### config.mk
export PLATFORM = asap7
export DESIGN_NAME = fetch_pc_unit_flat
export DESIGN_NICKNAME = d
export VERILOG_FILES = /design/src/rtl/fetch_pc_unit_if.sv /design/src/rtl/fetch_pc_unit.sv /design/src/flat_wrapper.sv
export SDC_FILE = /design/constraint.sdc
export NUM_CORES = 1
export LEC_CHECK = 0
export ABC_AREA = 1
export BUFFER_PORTS_ARGS = -buffer_cell BUFx2_ASAP7_75t_R
export CAP_MARGIN = 30
export CELL_PAD_IN_SITES_DETAIL_PLACEMENT = 1
export CELL_PAD_IN_SITES_GLOBAL_PLACEMENT = 2
export CORE_ASPECT_RATIO = 0.7
export CORE_MARGIN = 1
export CORE_UTILIZATION = 33
export CORNER = TC
export CTS_CLUSTER_SIZE = 12
export DETAILED_ROUTE_END_ITERATION = 12
export GPL_ROUTABILITY_DRIVEN = 0
export PLACE_DENSITY_LB_ADDON = 0.1
export SETUP_SLACK_MARGIN = 30.0
export SYNTH_ARGS = -nofsm -noshare
export SYNTH_HDL_FRONTEND = slang
export SYNTH_SLANG_ARGS = --single-unit
### constraint.sdc
# times in ps, capacitances in fF
create_clock -name clk -period 298 [get_ports clk]
set_input_delay 29.8 -clock clk [delete_from_list [all_inputs] [get_ports clk]]
set_output_delay 29.8 -clock clk [all_outputs]
set_load 2 [all_outputs]
### src/rtl/fetch_pc_unit_if.sv
// Fetch-side bus bundle: execute redirect, instruction-memory request/response
// and the bundle handed to decode. The fetch unit takes the master view.
interface fetch_pc_unit_if #(
    parameter int PC_WIDTH    = 16,
    parameter int FETCH_WIDTH = 2
);
    logic [PC_WIDTH-1:0]         branchpc;
    logic                        isbranchtaken;
    logic                        imem_req_valid;
    logic                        imem_req_ready;
    logic [PC_WIDTH-1:0]         imem_addr;
    logic                        imem_rsp_valid;
    logic [16*FETCH_WIDTH-1:0]   imem_rdata;
    logic                        fetch_valid;
    logic [PC_WIDTH-1:0]         fetch_pc;
    logic [FETCH_WIDTH-1:0]      fetch_slot_valid;
    logic [16*FETCH_WIDTH-1:0]   fetch_instr;
    logic                        decode_ready;

    modport master (
        input  branchpc, isbranchtaken, imem_req_ready, imem_rsp_valid, imem_rdata, decode_ready,
        output imem_req_valid, imem_addr, fetch_valid, fetch_pc, fetch_slot_valid, fetch_instr
    );

    modport slave (
        output branchpc, isbranchtaken, imem_req_ready, imem_rsp_valid, imem_rdata, decode_ready,
        input  imem_req_valid, imem_addr, fetch_valid, fetch_pc, fetch_slot_valid, fetch_instr
    );
endinterface

### src/rtl/fetch_pc_unit.sv
// Fetch PC unit: owns the architectural PC, issues one aligned bundle request
// at a time to instruction memory, holds the returned bundle for decode and
// retargets on execute-stage redirects, draining a response that was already
// in flight when the redirect landed.
module fetch_pc_unit #(
    parameter int                  PC_WIDTH    = 16,
    parameter int                  FETCH_WIDTH = 2,
    parameter logic [PC_WIDTH-1:0] RESET_PC    = {PC_WIDTH{1'b0}}
) (
    input  logic           clk,
    input  logic           rst,
    fetch_pc_unit_if.master bus
);

    localparam int                  OFF_W      = $clog2(FETCH_WIDTH);
    localparam int                  DATA_W     = 16 * FETCH_WIDTH;
    localparam logic [PC_WIDTH-1:0] FW_PC      = PC_WIDTH'(FETCH_WIDTH);
    localparam logic [PC_WIDTH-1:0] ALIGN_MASK = ~(PC_WIDTH'(FETCH_WIDTH - 1));

    typedef enum logic [2:0] {
        ST_IDLE  = 3'd0,
        ST_REQ   = 3'd1,
        ST_WAIT  = 3'd2,
        ST_HOLD  = 3'd3,
        ST_DRAIN = 3'd4
    } state_t;

    state_t               state_r;
    logic [PC_WIDTH-1:0]  pc_r;
    logic [PC_WIDTH-1:0]  req_pc_r;
    logic [OFF_W-1:0]     req_off_r;
    logic                 imem_req_valid_r;
    logic [PC_WIDTH-1:0]  imem_addr_r;
    logic                 fetch_valid_r;
    logic [PC_WIDTH-1:0]  fetch_pc_r;
    logic [FETCH_WIDTH-1:0] fetch_slot_valid_r;
    logic [DATA_W-1:0]    fetch_instr_r;
    logic                 outstanding_s;

    // Bundle-aligned word address of any PC.
    function automatic logic [PC_WIDTH-1:0] align_f(input logic [PC_WIDTH-1:0] addr);
        return addr & ALIGN_MASK;
    endfunction

    // Slots before the entry offset of an unaligned target are not valid.
    function automatic logic [FETCH_WIDTH-1:0] slot_mask_f(input logic [OFF_W-1:0] off);
        logic [FETCH_WIDTH-1:0] mask;
        mask = {FETCH_WIDTH{1'b0}};
        for (int i = 0; i < FETCH_WIDTH; i++) begin
            mask[i] = (i >= int'(off));
        end
        return mask;
    endfunction

    // A request is still owed a response after this edge if one is accepted now
    // or one is pending and its response does not arrive this cycle.
    always_comb begin
        outstanding_s = 1'b0;
        case (state_r)
            ST_REQ:   outstanding_s = bus.imem_req_ready;
            ST_WAIT:  outstanding_s = !bus.imem_rsp_valid;
            ST_DRAIN: outstanding_s = !bus.imem_rsp_valid;
            default:  outstanding_s = 1'b0;
        endcase
    end

    // Fetch control FSM with registered request and decode-side outputs.
    always_ff @(posedge clk or posedge rst) begin
        if (rst) begin
            state_r            <= ST_IDLE;
            pc_r               <= RESET_PC;
            req_pc_r           <= {PC_WIDTH{1'b0}};
            req_off_r          <= RESET_PC[OFF_W-1:0];
            imem_req_valid_r   <= 1'b0;
            imem_addr_r        <= {PC_WIDTH{1'b0}};
            fetch_valid_r      <= 1'b0;
            fetch_pc_r         <= {PC_WIDTH{1'b0}};
            fetch_slot_valid_r <= {FETCH_WIDTH{1'b0}};
            fetch_instr_r      <= {DATA_W{1'b0}};
        end else if (bus.isbranchtaken) begin
            // Redirect wins over every other event: kill the held bundle and
            // either drain the in-flight response or request the target at once.
            pc_r               <= bus.branchpc;
            fetch_valid_r      <= 1'b0;
            fetch_slot_valid_r <= {FETCH_WIDTH{1'b0}};
            if (outstanding_s) begin
                state_r          <= ST_DRAIN;
                imem_req_valid_r <= 1'b0;
            end else begin
                state_r          <= ST_REQ;
                imem_req_valid_r <= 1'b1;
                imem_addr_r      <= align_f(bus.branchpc);
            end
        end else begin
            case (state_r)
                ST_IDLE: begin
                    state_r          <= ST_REQ;
                    imem_req_valid_r <= 1'b1;
                    imem_addr_r      <= align_f(pc_r);
                end
                ST_REQ: begin
                    if (bus.imem_req_ready) begin
                        req_pc_r         <= align_f(pc_r);
                        req_off_r        <= pc_r[OFF_W-1:0];
                        pc_r             <= align_f(pc_r) + FW_PC;
                        imem_req_valid_r <= 1'b0;
                        state_r          <= ST_WAIT;
                    end
                end
                ST_WAIT: begin
                    if (bus.imem_rsp_valid) begin
                        fetch_instr_r      <= bus.imem_rdata;
                        fetch_pc_r         <= req_pc_r;
                        fetch_slot_valid_r <= slot_mask_f(req_off_r);
                        fetch_valid_r      <= 1'b1;
                        state_r            <= ST_HOLD;
                    end
                end
                ST_HOLD: begin
                    if (bus.decode_ready) begin
                        fetch_valid_r    <= 1'b0;
                        state_r          <= ST_REQ;
                        imem_req_valid_r <= 1'b1;
                        imem_addr_r      <= align_f(pc_r);
                    end
                end
                ST_DRAIN: begin
                    if (bus.imem_rsp_valid) begin
                        state_r          <= ST_REQ;
                        imem_req_valid_r <= 1'b1;
                        imem_addr_r      <= align_f(pc_r);
                    end
                end
                default: begin
                    state_r          <= ST_IDLE;
                    imem_req_valid_r <= 1'b0;
                    fetch_valid_r    <= 1'b0;
                end
            endcase
        end
    end

    assign bus.imem_req_valid   = imem_req_valid_r;
    assign bus.imem_addr        = imem_addr_r;
    assign bus.fetch_valid      = fetch_valid_r;
    assign bus.fetch_pc         = fetch_pc_r;
    assign bus.fetch_slot_valid = fetch_slot_valid_r;
    assign bus.fetch_instr      = fetch_instr_r;

endmodule

### src/flat_wrapper.sv
// flat-port wrapper written by rule: the top's interface ports become plain ports
module fetch_pc_unit_flat 
#(
    parameter int                  PC_WIDTH    = 16,
    parameter int                  FETCH_WIDTH = 2,
    parameter logic [PC_WIDTH-1:0] RESET_PC    = {PC_WIDTH{1'b0}}
)
  (clk, rst, bus_branchpc, bus_isbranchtaken, bus_imem_req_ready, bus_imem_rsp_valid, bus_imem_rdata, bus_decode_ready, bus_imem_req_valid, bus_imem_addr, bus_fetch_valid, bus_fetch_pc, bus_fetch_slot_valid, bus_fetch_instr);
  fetch_pc_unit_if #(.PC_WIDTH(PC_WIDTH), .FETCH_WIDTH(FETCH_WIDTH)) bus_i ();
  input  logic clk;
  input  logic rst;
  input wire logic [$bits(bus_i.branchpc)-1:0] bus_branchpc;
  input wire logic [$bits(bus_i.isbranchtaken)-1:0] bus_isbranchtaken;
  input wire logic [$bits(bus_i.imem_req_ready)-1:0] bus_imem_req_ready;
  input wire logic [$bits(bus_i.imem_rsp_valid)-1:0] bus_imem_rsp_valid;
  input wire logic [$bits(bus_i.imem_rdata)-1:0] bus_imem_rdata;
  input wire logic [$bits(bus_i.decode_ready)-1:0] bus_decode_ready;
  output wire logic [$bits(bus_i.imem_req_valid)-1:0] bus_imem_req_valid;
  output wire logic [$bits(bus_i.imem_addr)-1:0] bus_imem_addr;
  output wire logic [$bits(bus_i.fetch_valid)-1:0] bus_fetch_valid;
  output wire logic [$bits(bus_i.fetch_pc)-1:0] bus_fetch_pc;
  output wire logic [$bits(bus_i.fetch_slot_valid)-1:0] bus_fetch_slot_valid;
  output wire logic [$bits(bus_i.fetch_instr)-1:0] bus_fetch_instr;
  assign bus_i.branchpc = bus_branchpc;
  assign bus_i.isbranchtaken = bus_isbranchtaken;
  assign bus_i.imem_req_ready = bus_imem_req_ready;
  assign bus_i.imem_rsp_valid = bus_imem_rsp_valid;
  assign bus_i.imem_rdata = bus_imem_rdata;
  assign bus_i.decode_ready = bus_decode_ready;
  assign bus_imem_req_valid = bus_i.imem_req_valid;
  assign bus_imem_addr = bus_i.imem_addr;
  assign bus_fetch_valid = bus_i.fetch_valid;
  assign bus_fetch_pc = bus_i.fetch_pc;
  assign bus_fetch_slot_valid = bus_i.fetch_slot_valid;
  assign bus_fetch_instr = bus_i.fetch_instr;
  fetch_pc_unit #(.PC_WIDTH(PC_WIDTH), .FETCH_WIDTH(FETCH_WIDTH), .RESET_PC(RESET_PC)) u_core (.clk(clk), .rst(rst), .bus(bus_i));
endmodule
==> impl_metrics.ini, run 1 <==
[outcome]
run_status = completed

[drt]
antenna_nets_post_route = 0
avgRoutedWirePerCell_um = 1.880
first_iter_violations = 88
drt-total-wl_um = 1888
dr_total_vias = 5965
dr.pass1.iters = 4
drc_errors = 0
avgViaCountPerCell = 5.941

[timing]
fin_setup_tns_ps = 0
max_freq_ghz = 3.615
timing.final.crit_share_pct = 92.82
layout_setup_ws_ps = 21.41
timing_worst_slew_pin_value_ps = 113.6
finalClockSkew_ps = 5.594
finalSetupViolations = 0
period_needed_ps = 276.6
maxSlewViolCount = 0
grt_setup_unrepaired = yes
final-hold-violation-count = 0
timing.max_slew.rel_slack_pct = 64.50

[floorplanning]
dieArea_um2 = 305.8
die_width_um = 20.48
design.portCount = 122
rows = 47
die_y_um = 14.94
placeableCoreArea_um2 = 233.7
initial_utilization_pct = 33.76

[clocking]
insertion_delay_ps = 69
clk_pin_slew_ps = 33
cts_tree = done
cts_inserted_buffers = 9
ctsHtreeMaxLevel = 3
max-clock-path-buffers = 2
cts_root_buf = BUFx4
cts_sinks = 101

[logic_synthesis]
synthFlopType = DFFASRHQNx1
top_cells_by_count_synth = INVx1 (110), DFFASRHQNx1 (101), NOR2x1 (96)
post_synth_inst_count = 573
synth.avg_cell_area_um2 = 0.1377
synth_top_area_cell = DFFASRHQNx1
yosys.cell_types.count = 27
netlist_area_um2 = 78.88
post-synth-top-area-fraction_pct = 48.54
ys.warnings.count = 1
synth.ff_latch_count = 101
cells_taking_the_most_area_after_synthesis = DFFASRHQNx1 (49%), NOR2x1 (11%), AO21x1 (8.4%)
yosysMostFrequentCell = INVx1
synth_sequential_area_ratio_pct = 48.54
async_flop_share_pct = 100.0

[pwr]
clock_power_share_pct = 11.1
internal_power_w = 0.001204
pwr-share-seq_pct = 37.2
comb_power_share_pct = 51.6
ir_worst_vdd_v = 0.004047
net-switching-power_w = 0.0008261
sw_frac_of_total_pct = 40.70
power_density_over_the_cells_nw_per_um2 = 18980
total_leakage_power_nw = 71.70

[worst_hold_path]
hold_path.startpoint = bus_branchpc[14]
worst_hold_path.endpoint = u_core.pc_r[14]
min_path_type = in -> reg
hold_depth = 4

[final_layout]
finish.instance_area_um2 = 106.9
area.growth.synth_to_final_pct = 35.58
final_cells = 1004
layout.core_utilization_pct = 45.77
fin_nets = 959
layout-drive-gt1-share_pct = 33.41
antenna_cells_inserted = 0

[placed_design]
dpl.hpwl_um = 1398
post-place-cells = 886
dpl_cell_area_um2 = 95.02
buffer_ports.inserted = 119
preCtsSetupSlack_ps = 4.834

[global_routing]
grt_start_max_net_pins = 43
grt_usage_pct = 7.741
globalRouteOverflowTotal = 0
grt_first_pass_wirelength_um = 3014
vias_in_the_first_global_route = 5936

[worst_setup_path]
worstPathArrival_ps = 328
timing.reg2reg.setup_slack_ps = 21
worstSetupStartpointType = register
critical_path.endpoint_type = register
critical_path_class = reg -> reg
crit-reg2reg-capture = u_core.bus.imem_addr[1]
timing.reg2reg.worst_path_depth = 9
cp_max_fo = 8
worstPathRequired_ps = 349
beginning_of_the_worst_register_to_register_path = u_core.state_r[1]

[job]
cap_violations = 0
-- cell families (layout without fill, tap and decap cells) --
family | Yosys count | after routing | synth area share [%]
simple gates | 181 | 181 | 22.20
compound gates | 145 | 145 | 18.69
buf+inv | 141 | 377 | 9.852
flops | 101 | 101 | 48.54
xor+xnor | 3 | 3 | 0.6100
other cells | 2 | 103 | 0.1109
-- flip-flops by register name (all words and copies together) (netlist names) --
register / flops
u_core.bus.fetch_instr: 32
u_core.bus.fetch_slot_valid: 2
u_core.req_pc_r: 15
u_core.state_r: 3
u_core.bus.imem_addr: 15
u_core.pc_r: 16
u_core.bus.fetch_valid: 1
u_core.req_off_r: 1
u_core.bus.fetch_pc: 15
u_core.bus.imem_req_valid: 1
-- timing repair --
action | 4_1_cts | 5_1_grt
resized for setup | 20 | 13
pin swaps | 0 | 1
cloned | 3 | 0
hold buffers | 79 | 1
setup endpoints to repair | 91 | 84
setup buffers | 12 | 7
endpoints found under the hold margin | 78 | 1
-- routing by layer --
metal / part of all wire, % / vias to the layer above / track usage, % / wire [µm]
M1: - / 2333 / - / -
M2: 42 / 3305 / 18.06 / 792
M3: 47 / 262 / 14.97 / 889
M4: 7.4 / 65 / 2.857 / 140
M5: 3.4 / 0 / 2.090 / 65
M6: 0 / 0 / 0 / 0
M7: 0 / - / 0 / 0
-- power groups by stage --
stage | sequential, W | clock, W | combinational (W)
3_3_place_gp | 0.000777 | 0 | 0.000928
5_1_grt | 0.000767 | 0.000244 | 0.00111
2_1_floorplan | 0.000763 | 0 | 0.000714
3_5_place_dp | 0.000781 | 0 | 0.000938
6_report | 0.000755 | 0.000226 | 0.00105
4_1_cts | 0.000758 | 0.000232 | 0.00103
-- critical path, cell delays in order, from the launching register on --
cell,delay (ps)
DFFASRHQNx1,71
BUFx3,28
NAND2x2,16
NOR2x2,20
NAND2x2,17
OAI21x1,14
AOI21x1,27
BUFx10,35
NAND3x1,13
NAND2x1,13
-- area by class of cell --
cell class                 count  area (µm²)
clock buffer                  10      0.9914
clock inverter                 6       1.094
fill                        1615       126.7
inverter                     111       4.913
multi-input combinational    329       33.75
sequential                   101       38.29
tap                           94       2.741
tie                          103       4.505
timing repair buffer         250       20.66
-- how the worst max path moves through the flow --
stage,cells past startpoint,from,end
2_1_floorplan,9,u_core.state_r[1],u_core.bus.imem_addr[9]
3_3_place_gp,8,u_core.state_r[2],u_core.bus.imem_addr[4]
3_5_place_dp,8,u_core.state_r[0],u_core.bus.fetch_instr[23]
4_1_cts,9,u_core.state_r[1],u_core.bus.imem_addr[3]
5_1_grt,9,u_core.state_r[2],u_core.bus.fetch_instr[27]
6_report,9,u_core.state_r[1],u_core.bus.imem_addr[1]
-- per-stage QoR --
stage	hold slack (ps)	total power [W]
final	5.727	0.002030
after global routing	1.173	0.002123
after CTS	1.085	0.002025
after detailed placement	54.76	0.001718
after global placement	54.46	0.001705
after floorplan	37.70	0.001477
-- cells in the final DEF, fill, tap and decap left out, drive strengths merged --
master / netlist / routed
BUF: 30 / 260
INV: 111 / 115
DFFASRHQN: 101 / 101
TIEHI: 1 / 101
NOR2: 98 / 98
AO21: 76 / 76
NAND2: 42 / 42
OAI21: 37 / 37
NAND3: 18 / 18
AOI21: 13 / 13
AND2: 13 / 13
AO32: 9 / 9
AND3: 5 / 5
OA21: 5 / 5
OR3: 4 / 4
XOR2: 3 / 3
AO221: 3 / 3
AO22: 2 / 2
TIELO: 1 / 2
CKINVDC: 0 / 2
NOR3: 1 / 1
No activity file was read; power rests on OpenSTA's default activity.
==> inputs of run 2 (changes only) <==
Settings changed: PLACE_DENSITY_LB_ADDON 0.1 to 0.05.
==> run 2 against run 1 <==
  * Register-to-register slack about the same
  * Final area about the same
  * Maximum frequency up 0.26%
  * Total power about the same
  * Clock skew down 0.10 ps
  * Via count up 0.89%
  * Largest cell class unchanged
  * Highest routed layer unchanged
==> impl_metrics.ini, run 2 (same netlist as run 1, synthesis figures left out) <==
[outcome]
run_status = completed

[pwr]
comb_power_share_pct = 51.0
total_power_w = 0.002031
power_density_over_the_cells_nw_per_um2 = 19010
total_leakage_power_nw = 71.44
ir_worst_vdd_v = 0.004468
clock_power_share_pct = 11.5
sw_frac_of_total_pct = 40.85
internal_power_w = 0.001201
net-switching-power_w = 0.0008296
pwr-share-seq_pct = 37.5

[final_layout]
largest_register_ffs = 32
layout-drive-gt1-share_pct = 34.00
final_cells = 997
antenna_cells_inserted = 0
final_common_cell = BUFx2
area.growth.synth_to_final_pct = 35.45
fin_nets = 952
fillerInstances = 1587
most-common-layout-cells = BUFx2 (196), INVx1 (107), DFFASRHQNx1 (101), TIEHIx1 (101), NOR2x1 (86)

[worst_setup_path]
worst_setup_path_startpoint = u_core.state_r[1]
critical_path_class = reg -> reg
worstSetupStartpointType = register
worstPathArrival_ps = 328
worstPathRequired_ps = 350
crit-reg2reg-capture = u_core.bus.imem_addr[2]
beginning_of_the_worst_register_to_register_path = u_core.state_r[1]
cp-endpoint = u_core.bus.imem_addr[2]
critical_path.endpoint_type = register
timing.reg2reg.setup_slack_ps = 22
timing.reg2reg.worst_path_depth = 9
cp_max_fo = 8

[clocking]
ctsHtreeMaxLevel = 3
clk_pin_slew_ps = 32
max-clock-path-buffers = 2
cts_inserted_buffers = 9
cts_sinks = 101
cts_tree = done
cts_root_buf = BUFx4
insertion_delay_ps = 69

[drt]
dr.pass1.iters = 3
antenna_nets_post_route = 0
dr_total_vias = 6018
drt-total-wl_um = 1961
avgViaCountPerCell = 6.036
drc_errors = 0
avgRoutedWirePerCell_um = 1.967
first_iter_violations = 125

[floorplanning]
design.portCount = 122
dieArea_um2 = 305.8
initial_utilization_pct = 33.76
rows = 47
die_width_um = 20.48
die_y_um = 14.94
placeableCoreArea_um2 = 233.7

[worst_hold_path]
min_path_type = in -> reg

[placed_design]
post-place-cells = 883
buffer_ports.inserted = 119
dpl.hpwl_um = 1384

[timing]
maxSlewViolCount = 0
max_freq_ghz = 3.625
timing.final.crit_share_pct = 92.58
period_needed_ps = 275.9
finalClockSkew_ps = 5.493
finalSetupViolations = 0
grt_setup_unrepaired = yes
fin_setup_tns_ps = 0
timing.max_slew.rel_slack_pct = 62.05
final-hold-violation-count = 0
timing_worst_slew_pin_value_ps = 121.4

[global_routing]
vias_in_the_first_global_route = 5847
grt_first_pass_wirelength_um = 2991
grt_start_max_net_pins = 41
globalRouteOverflowTotal = 0
grt_usage_pct = 7.717

[job]
cap_violations = 0
==> run 2: cell types whose count changed in the layout (fill, tap and decap cells not counted), moves of 2 or more <==
cell and change:
BUFx2 -4, NOR2x1 -9, NOR2x2 +10, BUFx6f -3, CKINVDCx6p67 +2, BUFx4f -3
INVx6 -2
==> run 2: worst min path at each step <==
stage | from | to | slack [ps] | depth (start not counted)
finish | bus_imem_req_ready | u_core.req_pc_r[14] | 4 | 2
floorplan | bus_imem_rdata[0] | u_core.bus.fetch_instr[0] | 38 | 1
CTS | bus_imem_req_ready | u_core.req_pc_r[7] | 1 | 2
global placement | bus_imem_rdata[28] | u_core.bus.fetch_instr[28] | 54 | 2
global route | bus_imem_req_ready | u_core.req_pc_r[7] | 0.3 | 2
detailed placement | bus_imem_rdata[17] | u_core.bus.fetch_instr[17] | 55 | 2
==> run 2: final cells by class <==
| class | instances | area, µm² | share of cell area, % |
|---|---|---|---|
| clock buffers | 10 | 1.094 | 1.023 |
| flip-flops and latches | 101 | 38.29 | 35.84 |
| multi-input cells | 330 | 34.35 | 32.15 |
| tie cells | 103 | 4.505 | 4.217 |
| repair buffers | 242 | 19.64 | 18.38 |
| well taps | 94 | 2.741 | 2.566 |
| inverters | 111 | 4.928 | 4.612 |
| clock inverters | 6 | 1.298 | 1.215 |
==> run 2: repair_timing <==
item	CTS	global route
hold buffers	76	1
setup buffers	5	8
gates resized for setup	22	17
endpoints found under the hold margin	72	1
pin swaps	5	6
endpoints found under the setup margin	73	84
gates cloned	4	4
==> run 2: metrics by stage <==
stage | utilization, % | hold slack (ps) | worst slack (ps) | instance area, µm²
detailed placement | 40.58 | 54.74 | 5.037 | 94.81
CTS | 44.87 | 1.409 | 23.64 | 104.8
global placement | 40.58 | 54.42 | 8.804 | 94.81
global route | 45.72 | 0.3117 | 13.01 | 106.8
finish | 45.72 | 4.102 | 22.12 | 106.8
floorplan | - | 37.70 | 13.40 | 83.40
==> run 2: metal layers <==
| layer | global-route usage, % | vias to the layer above | wire length [µm] |
|---|---|---|---|
| M7 | 0 | - | 0 |
| M6 | 0 | 0 | 0 |
| M5 | 1.890 | 0 | 60 |
| M4 | 2.624 | 69 | 148 |
| M3 | 14.47 | 282 | 900 |
| M2 | 18.95 | 3345 | 851 |
| M1 | - | 2322 | - |
==> run 2: critical path: stages, from the launching register on <==
cell	delay (ps)
DFFASRHQNx1	67
BUFx3	25
NAND2x2	17
NOR2x2	23
NAND2x2	23
OAI21x1	16
AOI21x1	25
BUFx6f	33
NAND3x1	14
NAND2x1	12
==> run 2: power groups by stage <==
stage / sequential (W) / combinational [W] / clock, W
detailed placement: 0.000773 / 0.000943 / 0
CTS: 0.000759 / 0.00101 / 0.000239
global placement: 0.000771 / 0.000932 / 0
floorplan: 0.000763 / 0.000714 / 0
finish: 0.000763 / 0.00104 / 0.000233
global route: 0.000775 / 0.00110 / 0.000251
==> inputs of run 3 (changes only) <==
Settings changed: CORE_ASPECT_RATIO 0.7 to unset.
==> run 3 against run 2 <==
  * Total power increased by 4.7%
  * Non-clock buffer count increased by 14
  * Core utilization increased by 2.1 points
  * Maximum frequency decreased by 3.5%
  * Largest power group unchanged
==> impl_metrics.ini, run 3 (same netlist as run 1, synthesis figures left out) <==
[timing]
final-hold-violation-count = 0
max_freq_ghz = 3.496
finalClockSkew_ps = 5.307
timing.final.crit_share_pct = 95.98
maxSlewViolCount = 0
grt_setup_unrepaired = yes
period_needed_ps = 286.0
timing_worst_slew_pin_value_ps = 110.2
finalSetupViolations = 0
timing.max_slew.rel_slack_pct = 65.55

[global_routing]
grt_start_max_net_pins = 39
grt_usage_pct = 7.883
grt_first_pass_wirelength_um = 3093
globalRouteOverflowTotal = 0
vias_in_the_first_global_route = 6071

[clocking]
cts_root_buf = BUFx4
cts_inserted_buffers = 9
clk_pin_slew_ps = 32
cts_tree = done
ctsHtreeMaxLevel = 3
insertion_delay_ps = 68
cts_sinks = 101
max-clock-path-buffers = 2

[pwr]
sw_frac_of_total_pct = 40.95
net-switching-power_w = 0.0008708
pwr-share-seq_pct = 36.3
internal_power_w = 0.001256
ir_worst_vdd_v = 0.004892
comb_power_share_pct = 52.6
clock_power_share_pct = 11.1
power_density_over_the_cells_nw_per_um2 = 19100
total_leakage_power_nw = 78.24

[job]
cap_violations = 0

[floorplanning]
die_width_um = 17.46
rows = 56
initial_utilization_pct = 33.90
die_y_um = 17.46
design.portCount = 122
placeableCoreArea_um2 = 232.7
dieArea_um2 = 304.9

[placed_design]
dpl.hpwl_um = 1354
buffer_ports.inserted = 119
dpl_cell_area_um2 = 95.54
post-place-cells = 902

[drt]
m2_wl_um = 788
antenna_nets_post_route = 0
wl_m4_um = 113
detailroute.wirelength.m3_um = 993
avgViaCountPerCell = 5.792
avgRoutedWirePerCell_um = 1.899
first_iter_violations = 76
dr.pass1.iters = 4
drt-total-wl_um = 1952
drc_errors = 0
dr_total_vias = 5954

[final_layout]
largest_register_ffs = 32
area.growth.synth_to_final_pct = 41.13
layout-drive-gt1-share_pct = 37.12
fin_nets = 965
most-common-layout-cells = BUFx2 (195), INVx1 (107), DFFASRHQNx1 (101), TIEHIx1 (101), NOR2x1 (78)
finish.instance_area_um2 = 111.3
antenna_cells_inserted = 0
seq_area_um2 = 38.29
multiInputGateArea_um2 = 36.10
fillerInstances = 1622
final_cells = 1028
final_common_cell = BUFx2

[worst_setup_path]
critical_path.n_buffers_inverters = 4
max_stage_delay_ps = 66
worstPathRequired_ps = 348
critical_path_class = reg -> reg
cp_max_fo = 8
critical_path.endpoint_type = register
path_delay_family = buffers and inverters
cell_with_the_biggest_individual_delay_on_the_critical_path = DFFASRHQNx1
cp_cell_sequence = BUFx3 -> NAND2x1 -> NOR2x1 -> NAND2x1 -> NOR2x1 -> BUFx6f -> BUFx12f -> BUFx12f -> NOR2x2 -> AO21x1
worstSetupStartpointType = register
worstPathArrival_ps = 336

[worst_hold_path]
min_path_type = in -> reg

[outcome]
run_status = completed
run 3: cell types whose count changed in the layout (fill, tap and decap cells not counted), moves of 3 or more:
cell / change
NOR2x1: -8
NAND3x2: +10
NOR2x2: +7
CKINVDCx6p67: -3
BUFx6f: +8
NAND3x1: -10
BUFx12f: +4
run 3: routing by layer:
| layer | part of all wire (%) | track usage (%) | vias up |
|---|---|---|---|
| M7 | 0 | 0 | - |
| M6 | 0 | 0 | 0 |
| M5 | 2.9 | 2.171 | 0 |
| M4 | 5.8 | 1.880 | 63 |
| M3 | 51 | 16.50 | 222 |
| M2 | 40 | 17.87 | 3330 |
| M1 | - | - | 2339 |
run 3: metrics by stage:
step	utilization, %	hold slack [ps]	power (W)	TNS (ps)	setup WS [ps]
after floorplan	-	37.70	0.001477	0	13.40
after global placement	41.06	54.73	0.001701	-60.71	-5.613
after detailed placement	41.06	54.89	0.001715	-165.5	-13.63
after CTS	46.72	1.189	0.002088	0	12.43
after global routing	47.84	0.5510	0.002215	0	4.099
final	47.84	4.547	0.002126	0	11.97
run 3: final cells by class:
class / count / share of cell area, %
Clock inverter: 6 / 0.7597
Inverter: 111 / 4.453
Multi-Input combinational cell: 329 / 32.43
Timing Repair Buffer: 256 / 19.97
Sequential cell: 101 / 34.39
Tap cell: 112 / 2.934
Clock buffer: 10 / 1.009
Tie cell: 103 / 4.047
run 3: what timing repair did:
item	CTS	global route
setup endpoints to repair	75	79
pin swaps	6	8
setup buffers	20	5
hold buffers	76	0
gates cloned	6	3
endpoints found under the hold margin	70	0
gates resized for setup	48	32
run 3: path summary, 6_finish.rpt:
check	slack, ps	endpoint	cells past startpoint	startpoint
max in group asynchronous	188	u_core.bus.fetch_pc[15]	5	rst
hold / removal	5	u_core.state_r[2]	4	bus_imem_rsp_valid
min in group asynchronous	12	u_core.bus.imem_addr[1]	4	rst
setup reg to reg	12	u_core.bus.fetch_instr[7]	10	u_core.state_r[2]
setup / recovery	12	u_core.bus.fetch_instr[7]	10	u_core.state_r[2]
hold reg to reg	56	u_core.bus.imem_req_valid	1	u_core.bus.imem_req_valid
run 3: worst register-to-register path, stage delays in order (launching register included):
cell and delay [ps]:
DFFASRHQNx1 66, BUFx3 28, NAND2x1 16, NOR2x1 17, NAND2x1 20, NOR2x1 16, BUFx6f 25, BUFx12f 25
BUFx12f 26, NOR2x2 12, AO21x1 17
run 3: power by group through the flow:
stage	logic [W]	registers [W]	clock network (W)
after floorplan	0.000714	0.000763	0
after global placement	0.000926	0.000774	0
after detailed placement	0.000936	0.000779	0
after CTS	0.00108	0.000769	0.000241
after global routing	0.00118	0.000785	0.000252
final	0.00112	0.000772	0.000236
